File: src/rtl/piso_frame_serializer.sv
// Parallel-in serial-out frame serializer: accepts words over valid/ready,
// buffers one word, and shifts it out one bit per clock with frame strobes.
module piso_frame_serializer #(
    parameter int WIDTH     = 4,
    parameter bit LSB_FIRST = 1'b0
) (
    input  logic             clk,
    input  logic             rst,
    input  logic [WIDTH-1:0] din,
    input  logic             din_valid,
    output logic             din_ready,
    output logic             sout,
    output logic             sout_valid,
    output logic             frame_start,
    output logic             frame_last,
    output logic             busy
);

    localparam int CW = $clog2(WIDTH);
    localparam logic [CW-1:0] LAST = CW'(WIDTH - 1);

    typedef enum logic {
        IDLE,
        SHIFTING
    } state_t;

    state_t           state, state_nxt;
    logic [WIDTH-1:0] sreg, sreg_nxt;
    logic [WIDTH-1:0] hbuf, hbuf_nxt;
    logic [CW-1:0]    cnt, cnt_nxt;
    logic             hvalid, hvalid_nxt;

    logic             at_last;
    logic             accept;
    logic             load;
    logic [WIDTH-1:0] sreg_shifted;

    assign at_last = (cnt == LAST);
    // din_ready is !hvalid, so accept and load can never fire on the same edge.
    assign accept  = din_valid && !hvalid;
    assign load    = hvalid && ((state == IDLE) || at_last);

    assign sreg_shifted = LSB_FIRST ? {1'b0, sreg[WIDTH-1:1]}
                                    : {sreg[WIDTH-2:0], 1'b0};

    // NOTE: every next-state signal gets its hold value first, so no path
    // through this block leaves one unassigned and no latch is inferred.
    always_comb begin
        state_nxt  = state;
        sreg_nxt   = sreg;
        hbuf_nxt   = hbuf;
        cnt_nxt    = cnt;
        hvalid_nxt = hvalid;

        if (accept) begin
            hbuf_nxt   = din;
            hvalid_nxt = 1'b1;
        end

        case (state)
            IDLE: begin
                if (load) begin
                    sreg_nxt   = hbuf;
                    cnt_nxt    = '0;
                    hvalid_nxt = 1'b0;
                    state_nxt  = SHIFTING;
                end
            end
            SHIFTING: begin
                if (!at_last) begin
                    cnt_nxt  = cnt + CW'(1);
                    sreg_nxt = sreg_shifted;
                end else if (load) begin
                    sreg_nxt   = hbuf;
                    cnt_nxt    = '0;
                    hvalid_nxt = 1'b0;
                end else begin
                    cnt_nxt   = '0;
                    state_nxt = IDLE;
                end
            end
            default: begin
                state_nxt = IDLE;
                cnt_nxt   = '0;
            end
        endcase
    end

    // NOTE: sequential state uses non-blocking assignments so every register
    // samples the pre-edge values, independent of statement order.
    always_ff @(posedge clk or posedge rst) begin
        if (rst) begin
            state  <= IDLE;
            sreg   <= '0;
            hbuf   <= '0;
            cnt    <= '0;
            hvalid <= 1'b0;
        end else begin
            state  <= state_nxt;
            sreg   <= sreg_nxt;
            hbuf   <= hbuf_nxt;
            cnt    <= cnt_nxt;
            hvalid <= hvalid_nxt;
        end
    end

    assign sout_valid  = (state == SHIFTING);
    assign sout        = sout_valid & (LSB_FIRST ? sreg[0] : sreg[WIDTH-1]);
    assign frame_start = sout_valid & (cnt == '0);
    assign frame_last  = sout_valid & at_last;
    assign din_ready   = !hvalid;
    assign busy        = sout_valid | hvalid;

endmodule

File: config.mk
export PLATFORM = asap7
export DESIGN_NAME = piso_frame_serializer
export DESIGN_NICKNAME = d
export VERILOG_FILES = /design/src/rtl/piso_frame_serializer.sv
export SDC_FILE = /design/constraint.sdc
export NUM_CORES = 1
export LEC_CHECK = 0
export ABC_AREA = 0
export BUFFER_PORTS_ARGS = -buffer_cell BUFx2_ASAP7_75t_R
export CAP_MARGIN = 5
export CORE_MARGIN = 1.2
export CORE_UTILIZATION = 40
export CORNER = TC
export CTS_CLUSTER_SIZE = 14
export DETAILED_ROUTE_END_ITERATION = 10
export PLACE_DENSITY = 0.6
export SYNTH_ARGS = -nofsm -noshare
export SYNTH_HDL_FRONTEND = slang
export SYNTH_SLANG_ARGS = --single-unit
File: constraint.sdc
# times in ps, capacitances in fF
create_clock -name clk -period 319 [get_ports clk]
set_input_delay 31.9 -clock clk [delete_from_list [all_inputs] [get_ports clk]]
set_output_delay 31.9 -clock clk [all_outputs]
set_load 2 [all_outputs]
==> results of run 1 <==
[power by group]
| part | total [mW] | internal, mW | leakage [nW] | switching [mW] |
|---|---|---|---|---|
| combinational | 0.107 | 0.0583 | 4.07 | 0.0488 |
| sequential | 0.105 | 0.0748 | 2.15 | 0.0303 |
| clock | 0.0350 | 0.0200 | 0.443 | 0.0150 |
[synthesized netlist by cell type, drive strengths merged]
| library cell | count | share of area |
|---|---|---|
| OR3 | 4 | 0.040 |
| OAI21 | 4 | 0.054 |
| AND2 | 3 | 0.030 |
| BUF | 2 | 0.027 |
| OAI22 | 1 | 0.017 |
| OA211 | 1 | 0.013 |
| OR2 | 1 | 0.010 |
| OA21 | 4 | 0.047 |
| AO21 | 4 | 0.040 |
| XNOR2 | 1 | 0.018 |
| NOR2 | 4 | 0.047 |
| INV | 5 | 0.027 |
| DFFASRHQN | 12 | 0.52 |
| AND3 | 1 | 0.010 |
| TIEHI | 1 | 0.0050 |
| NAND2 | 8 | 0.094 |
[stage by stage]
stage | setup slack [ps] | util | hold WS [ps] | cells
4_1_cts | 65.72 | 0.5632 | 8.499 | 113
3_3_place_gp | 115.4 | 0.5434 | 58.40 | 109
2_1_floorplan | 135.1 | - | 35.50 | 67
6_report | 67.75 | 0.5632 | 8.433 | 113
5_1_grt | 57.72 | 0.5632 | 6.513 | 113
3_5_place_dp | 114.0 | 0.5434 | 58.15 | 109
[final timing paths]
| path | start | endpoint | cells past startpoint | slack, ps |
|---|---|---|---|---|
| worst min register to register | sreg[0] | sreg[1] | 2 | 67 |
| worst min-delay path | rst | sout_valid | 2 | 8 |
| worst max-delay path | sout_valid | frame_last | 3 | 68 |
| max in group asynchronous | rst | sreg[2] | 2 | 288 |
| min in group clk | din[0] | hbuf[0] | 2 | 10 |
| worst max register to register | hvalid | sreg[2] | 3 | 113 |
[cell usage in the layout, fill, tap and decap left out, types with 3 or more instances in the layout]
| cell type | instances |
|---|---|
| OAI21x1 | 4 |
| TIEHIx1 | 12 |
| DFFASRHQNx1 | 12 |
| NAND2x1 | 6 |
| OR3x1 | 4 |
| AO21x1 | 4 |
| AND2x2 | 3 |
| BUFx2 | 15 |
| INVx1 | 4 |
| OA21x2 | 4 |
| NOR2x1 | 3 |
[routing by layer]
metal	GRT usage	up-vias
M1	-	218
M2	0.08955	297
M7	0	-
M3	0.06322	22
M5	0.02906	0
M4	0.01750	9
M6	0	0
[cell families after synthesis]
| family | count (synthesis) | synth area share |
|---|---|---|
| buf+inv | 7 | 0.05351 |
| flops | 12 | 0.5217 |
| compound gates | 14 | 0.1706 |
| xor+xnor | 1 | 0.01839 |
| other cells | 1 | 0.005017 |
| simple gates | 21 | 0.2308 |
[sequential cells by signal (all words and copies together) (netlist names)]
register	flops
hbuf	4
hvalid	1
sreg	4
sout_valid	1
cnt	2
[area by class of cell]
cell class | instances | area share
Clock buffer | 4 | 0.03525
Inverter | 5 | 0.02089
Multi-Input combinational cell | 36 | 0.3277
Sequential cell | 12 | 0.4073
Tap cell | 32 | 0.08355
Tie cell | 12 | 0.04700
Timing Repair Buffer | 12 | 0.07833
[critical path, delay by kind of cell, from the launching register on]
kind,cells,cell delay [ps]
buffers and inverters,2,29
flip-flops,1,103
AND/OR/NAND/NOR,1,45
==> summary.md, run 1 <==
| Metric | Value |
|---|---|
| Run status | `finished clean` |
| Power per cell area | `around 22000 mW/mm²` |
| Pin count of the biggest net entering global routing | `13` |
| Drt first pass iters | `2` |
| Crit path kind | `flip-flop to primary output` |
| RSZ-0062 raised after global routing | `false` |
| First-pass GRT wire length | `243 µm` |
| Clock Skews | `~2.7 ps` |
| IO Pins | `13` |
| Placed Area | `about 11 µm²` |
| Vias in the first global route | `about 570` |
| Clock-pin slew on the worst setup and hold paths | `roughly 23 ps` |
| Tightest Hold Check Type | `primary input to asynchronous set/reset pin` |
| Post-route ant nets | `0` |
| M3 WL | `59 µm` |
| CTS max path bufs | `2` |
| Fraction of layout cells with a size suffix above 1 | `0.3704` |
| Synth Register Bits | `12` |
| Wirelength, routed | `about 140 µm` |
| # nets final | `slightly below 90` |
| CP arrival | `roughly 220 ps` |
| Synth Instances | `56` |
| Max layer used | `M5` |
| Grt total ovfl | `0` |
| Register area share after synthesis | `0.5217` |
| Count of cell types in the netlist | `19` |
| First DRT Iteration DRCs | `15` |
| TritonCTS Buffers | `3` |
| GPL Wtd Cong | `about 0.46` |
| Critical path cell sequence | `OR3x1 > INVx1 > BUFx2` |
| Post-DP HPWL | `104.9 µm` |
| Register area | `4.549 µm²` |
| Resize count post-CTS | `0` |
| Die height | `~7 µm` |
| Worst-Skew Late Latency | `slightly above 40 ps` |
| Setup TNS | `0 ps` |
| Fill cell total of the finished layout | `about 110` |
| CTS root buf | `BUFx2` |
| Hold buffer count at cts | `0` |
| Clk sink count | `12` |
| Total power | `between 0.2 and 0.25 mW` |
| Synth warnings | `1` |
| Area growth syn-to-layout | `28.09%` |
| Finished Cell Area | `roughly 11 µm²` |
| GRT Util Overall | `0.03984` |
| H-tree depth | `1` |
| Setup Viol. Count Final | `0` |
| Vias/cell | `a little under 5` |
| Max cap viols | `0` |
| Post-CTS Setup Repair Bufs | `0` |
| Drt wl/cell | `1.204 µm` |
| CP Launch Type | `flip-flop` |
| Worst slew pin tran | `approximately 110 ps` |
| Antenna diodes | `0` |
| Critical path required time | `about 290 ps` |
| Pleak | `between 6 and 7 nW` |
| Initial core utilization | `0.4397` |
| Synth Cell Area | `a little under 9 µm²` |
| Chip width | `7.068 µm` |
| Total number of vias | `between 500 and 600` |
| M4 wire len | `approximately 7 µm` |
| Min Tclk post-route | `between 200 and 300 ps` |
| Slowest stage delay, CP | `between 100 and 150 ps` |
| Final slew viol count | `0` |
| Fmax | `between 3000 and 4000 MHz` |
| Endpoint type of the worst setup path | `primary output` |
| Multi-input logic area | `between 3 and 4 µm²` |
| Critical Path Fanout Max | `10` |
| CTS tree | `done` |
| Worst slew margin | `0.6698` |
| Core area | `approximately 20 µm²` |
| CP max-delay cell | `DFFASRHQNx1` |
| # port buffers | `12` |
| Avg Inst Size Synth | `~0.16 µm²` |
| Crit share post-route | `0.7876` |
| # DRC | `0` |
| Worst VDD drop | `around 5800 µV` |
| Rows | `16` |
| Area of the die | `roughly 50 µm²` |
| Wl on M2 | `between 60 and 70 µm` |
| Final hold viol count | `0` |
(Power assumes the default switching activity.)
==> inputs of run 2 (changes only) <==
- PLACE_DENSITY: 0.6 -> 0.62
- clock period: 319 -> 210 ps (I/O delays scaled with it)
==> run 2 against run 1 <==
  * Worst hold slack improved by 1.6 ps
  * Global-route usage up 0.13 points
  * Clock power is 51% higher
  * Critical path type unchanged
  * Die area stayed put
  * Critical path depth up 1
  * Final area up 12%
  * First-iteration DRC count increased to 2.7 times the previous value
  * Flip-flop and latch count stayed put
==> summary.md, run 2 (synthesized netlist as in run 1, its figures left out) <==
| Metric | Value |
|---|---|
| Clk sink count | `12` |
| Psw | `0.1498 mW` |
| CTS root buf | `BUFx2` |
| Max cap viols | `0` |
| Final slew viol count | `0` |
| Fraction of layout cells with a size suffix above 1 | `0.4688` |
| Drt wl/cell | `between 1 and 1.5 µm` |
| CP arrival | `between 150 and 200 ps` |
| Crit path kind | `flip-flop to primary output` |
| GPL Wtd Cong | `between 0.4 and 0.5` |
| Worst slew margin | `0.6878` |
| Drt first pass iters | `2` |
| Die height | `7.068 µm` |
| Fill cell total of the finished layout | `between 100 and 150` |
| Post-route ant nets | `0` |
| Clock-pin slew on the worst setup and hold paths | `~23 ps` |
| Endpoint type of the worst setup path | `primary output` |
| RSZ-0062 raised after global routing | `false` |
| Worst VDD drop | `between 10000 and 15000 µV` |
| Regs by FF count | `hbuf: 4 flops, sreg: 4 flops, cnt: 2 flops` |
| Critical Path Fanout Max | `5` |
| Wirelength, routed | `roughly 140 µm` |
| Clock Skews | `2.535 ps` |
| Most frequent cells in the layout | `BUFx2, DFFASRHQNx1, TIEHIx1` |
| # nets final | `approximately 100` |
| CP Launch Type | `flip-flop` |
| CTS max path bufs | `2` |
| Area growth syn-to-layout | `43.14%` |
| Logic pwr share | `0.545` |
| Fmax | `approximately 4900 MHz` |
| Chip width | `about 7 µm` |
| Run status | `finished clean` |
| First DRT Iteration DRCs | `40` |
| Post-layout util | `0.6294` |
| Antenna diodes | `0` |
| GRT Util Overall | `0.04116` |
| Clock power share | `0.127` |
| Min Tclk post-route | `203.4 ps` |
| IO Pins | `13` |
| H-tree depth | `1` |
| # DRC | `0` |
| Core area | `roughly 20 µm²` |
| Worst slew pin tran | `99.91 ps` |
| Most common cell after layout, fill and taps aside | `BUFx2` |
| Tightest Hold Check Type | `primary input to flip-flop` |
| Final hold viol count | `0` |
| Total number of vias | `between 600 and 700` |
| TritonCTS Buffers | `3` |
| Vias in the first global route | `between 500 and 600` |
| Pleak | `8.387 nW` |
| Setup TNS | `0 ps` |
| Initial core utilization | `0.4397` |
| Rows | `16` |
| Critical path required time | `about 190 ps` |
| Register area | `roughly 4.5 µm²` |
| Area of the die | `around 50 µm²` |
| Cell-internal power | `around 0.26 mW` |
| Post-DP HPWL | `roughly 110 µm` |
| First-pass GRT wire length | `255 µm` |
| Flop pwr share | `0.328` |
| Crit share post-route | `0.9685` |
| Vias/cell | `between 4 and 5` |
| # port buffers | `12` |
| Pin count of the biggest net entering global routing | `13` |
| Grt total ovfl | `0` |
| Setup Viol. Count Final | `0` |
| Net switching share of the total power | `0.3612` |
| CTS tree | `done` |
| Worst-Skew Late Latency | `about 41 ps` |
| Power per cell area | `33230 mW/mm²` |
| Multi-input logic area | `approximately 3.7 µm²` |
## run 2: cell types whose count changed in the layout (fill, tap and decap cells not counted)
cell    before  now
BUFx3        0   10
BUFx2       15   19
BUFx6f       0    1
## run 2: what timing repair did
item | CTS | global route
endpoints found under the setup margin | 3 | 1
setup buffers | 8 | 0
hold buffers | 3 | 2
resized for setup | 2 | 1
hold endpoints to repair | 3 | 2
## run 2: metrics by stage
step | hold slack (ps) | setup WS [ps] | cell area [µm²] | instances | total power [mW]
global route | 12.30 | 0.07039 | 12.48 | 128 | 0.4329
floorplan | 24.60 | 26.07 | 9.200 | 67 | 0.3017
detailed placement | 48.38 | 27.05 | 10.95 | 111 | 0.3317
CTS | 0.08873 | 3.984 | 12.32 | 126 | 0.4157
finish | 10.07 | 6.621 | 12.48 | 128 | 0.4147
global placement | 47.98 | 29.10 | 10.95 | 111 | 0.3306
## run 2: critical path, cell delays in order (launching register included)
cell	delay [ps]
DFFASRHQNx1	62
BUFx6f	25
INVx2	10
AND3x1	23
BUFx2	21
## run 2: power groups by stage
stage / Sequential [mW] / Clock, mW / Combinational, mW
finish: 0.136 / 0.0527 / 0.226
global route: 0.138 / 0.0560 / 0.238
CTS: 0.136 / 0.0536 / 0.226
detailed placement: 0.150 / 0 / 0.182
global placement: 0.150 / 0 / 0.181
floorplan: 0.144 / 0 / 0.158
## run 2: worst paths after layout
path / start / end / slack, ps / cells past startpoint
worst max-delay path: sout_valid / frame_start / 7 / 4
worst min-delay path: din_valid / hvalid / 10 / 3
worst max register to register: sout_valid / sreg[0] / 14 / 5
worst min register to register: sreg[0] / sreg[1] / 66 / 2
max in group asynchronous: rst / hbuf[1] / 171 / 3
min in group asynchronous: rst / cnt[1] / 16 / 3
## run 2: cell type report
cell class | instances | area share
clock buffer | 4 | 0.03154
inverter | 5 | 0.01869
multi-input combinational | 36 | 0.2932
sequential | 12 | 0.3645
tap | 32 | 0.07477
tie | 12 | 0.04206
timing repair buffer | 27 | 0.1752
## run 2: routing by layer
layer  GRT usage  wire length [µm]  vias to the layer above
M7             0                 0                        -
M6             0                 0                        0
M5       0.02308                 6                        0
M4       0.01667                 8                        8
M3       0.07407                68                       25
M2       0.08969                61                      337
M1             -                 -                      248
==> inputs of run 3 (changes only) <==
- CORE_ASPECT_RATIO: unset -> 1.1
==> run 3 against run 2 <==
  * First-iteration DRC count fell by 68%
  * Largest cell class unchanged
  * Count of clock-buffer cells in the layout did not move
  * Clock skew barely moved
  * Die area barely moved
  * Routed wire length fell by 6.9%
  * Non-clock buffer count fell by 2
  * Final area fell by 0.70%
  * Register-to-register slack improved by 9.5 ps
  * Sequential share of layout area rose by 0.26 points
  * Combinational power fell by 3%
  * Flip-flop and latch count did not move
  * Setup slack got worse by 1.0 ps
==> summary.md, run 3 (synthesized netlist as in run 1, its figures left out) <==
| Metric | Value |
|---|---|
| Run status | `finished clean` |
| Hold Crit Start | `din_valid` |
| Die height | `roughly 7.3 µm` |
| Worst slew margin | `0.6798` |
| Area of the die | `roughly 50 µm²` |
| Fraction of layout cells with a size suffix above 1 | `0.4574` |
| Max cap viols | `0` |
| Reg2Reg Setup Slack | `roughly 23 ps` |
| Worst reg2reg path startpoint | `sout_valid` |
| Multi-input logic area | `between 3 and 4 µm²` |
| Finished Cell Area | `12.39 µm²` |
| GRT Util Overall | `0.03838` |
| # nets final | `about 100` |
| Most common cell after layout, fill and taps aside | `BUFx2` |
| Endpoint type of the worst setup path | `primary output` |
| CTS root buf | `BUFx2` |
| Drt first pass iters | `2` |
| H-tree depth | `1` |
| Regs by FF count | `hbuf: 4 flops, sreg: 4 flops, cnt: 2 flops` |
| Final hold viol count | `0` |
| CP Launch Type | `flip-flop` |
| IO Pins | `13` |
| CTS max path bufs | `2` |
| Antenna diodes | `0` |
| Pin count of the biggest net entering global routing | `13` |
| Crit path kind | `flip-flop to primary output` |
| Placed Area | `between 10 and 15 µm²` |
| Rows | `17` |
| Crit share post-route | `0.9733` |
| Vias/cell | `approximately 4.7` |
| GPL Wtd Cong | `between 0.4 and 0.5` |
| Grt total ovfl | `0` |
| # port buffers | `12` |
| Worst VDD drop | `between 8000 and 9000 µV` |
| Pleak | `roughly 8.3 nW` |
| Worst-Skew Late Latency | `41 ps` |
| Clock Skews | `between 2 and 3 ps` |
| Post-route ant nets | `0` |
| Setup Viol. Count Final | `0` |
| TritonCTS Buffers | `3` |
| Vias in the first global route | `approximately 560` |
| Area growth syn-to-layout | `42.14%` |
| Chip width | `between 6 and 7 µm` |
| Total power | `between 0.4 and 0.5 mW` |
| Wirelength, routed | `between 100 and 150 µm` |
| Drt wl/cell | `~1.0 µm` |
| Initial core utilization | `0.4343` |
| CTS tree | `done` |
| Fill cell total of the finished layout | `between 100 and 150` |
| RSZ-0062 raised after global routing | `true` |
| Clk sink count | `12` |
| Power per cell area | `32850 mW/mm²` |
| Register area | `~4.5 µm²` |
| Post-DP HPWL | `between 90 and 100 µm` |
| Core area | `around 20 µm²` |
| Critical path required time | `between 150 and 200 ps` |
| First-pass GRT wire length | `roughly 240 µm` |
| Tightest Hold Check Type | `primary input to flip-flop` |
| Worst slew pin tran | `~100 ps` |
| Most frequent cells in the layout | `BUFx2, DFFASRHQNx1, TIEHIx1` |
| # DRC | `0` |
| Fmax | `just under 5000 MHz` |
| Clock-pin slew on the worst setup and hold paths | `about 23 ps` |
| Final slew viol count | `0` |
| Min Tclk post-route | `204.4 ps` |
| First DRT Iteration DRCs | `13` |
| Critical Path Fanout Max | `6` |
| CP arrival | `183 ps` |
| Crit. Startpoint | `sout_valid` |
| Total number of vias | `approximately 600` |
## run 3: changes by cell type in the layout (fill, tap and decap cells not counted)
cell and change:
BUFx2 -2
## run 3: through the flow
stage / setup TNS, ps / setup slack [ps] / hold WS, ps / utilization / std cells
after floorplan: 0 / 26.07 / 24.60 / - / 67
after global placement: 0 / 19.15 / 48.25 / 0.5483 / 113
after detailed placement: 0 / 15.30 / 47.47 / 0.5483 / 113
after CTS: 0 / 3.456 / 0.4335 / 0.6071 / 126
after global routing: -2.104 / -1.864 / 8.997 / 0.6173 / 128
final: 0 / 5.602 / 8.625 / 0.6173 / 128
## run 3: where the power goes
group | internal (mW) | total [mW] | switching [mW]
combinational | 0.116 | 0.219 | 0.103
sequential | 0.113 | 0.135 | 0.0213
clock | 0.0305 | 0.0529 | 0.0224
total | 0.260 | 0.407 | 0.147
## run 3: per-layer routing
| metal | global-route usage | routed length (µm) |
|---|---|---|
| M7 | 0 | 0 |
| M6 | 0 | 0 |
| M5 | 0.02381 | 6 |
| M4 | 0.02110 | 11 |
| M3 | 0.06912 | 62 |
| M2 | 0.07653 | 54 |
## run 3: critical path, stage by stage (launching register included)
cell	delay [ps]
DFFASRHQNx1	63
BUFx6f	25
OR3x1	27
INVx1	9
BUFx3	18
## run 3: area by class of cell
| type | instances | area share |
|---|---|---|
| repair buffers | 25 | 0.1647 |
| flip-flops and latches | 12 | 0.3671 |
| inverters | 5 | 0.01882 |
| multi-input cells | 36 | 0.2953 |
| clock buffers | 4 | 0.03176 |
| well taps | 34 | 0.08000 |
| tie cells | 12 | 0.04235 |
## run 3: worst paths after layout
check,end,cells after the start
max in group asynchronous,sreg[2],3
setup reg to reg,sreg[2],5
setup / recovery,frame_last,4
hold reg to reg,sreg[1],2
hold / removal,hvalid,3
min in group asynchronous,cnt[1],3
## run 3: what timing repair did
action	4_1_cts	5_1_grt
pin swaps	0	0
hold endpoints to repair	12	1
hold buffers	4	1
setup buffers	5	1
endpoints found under the setup margin	4	3
gates resized for setup	2	3
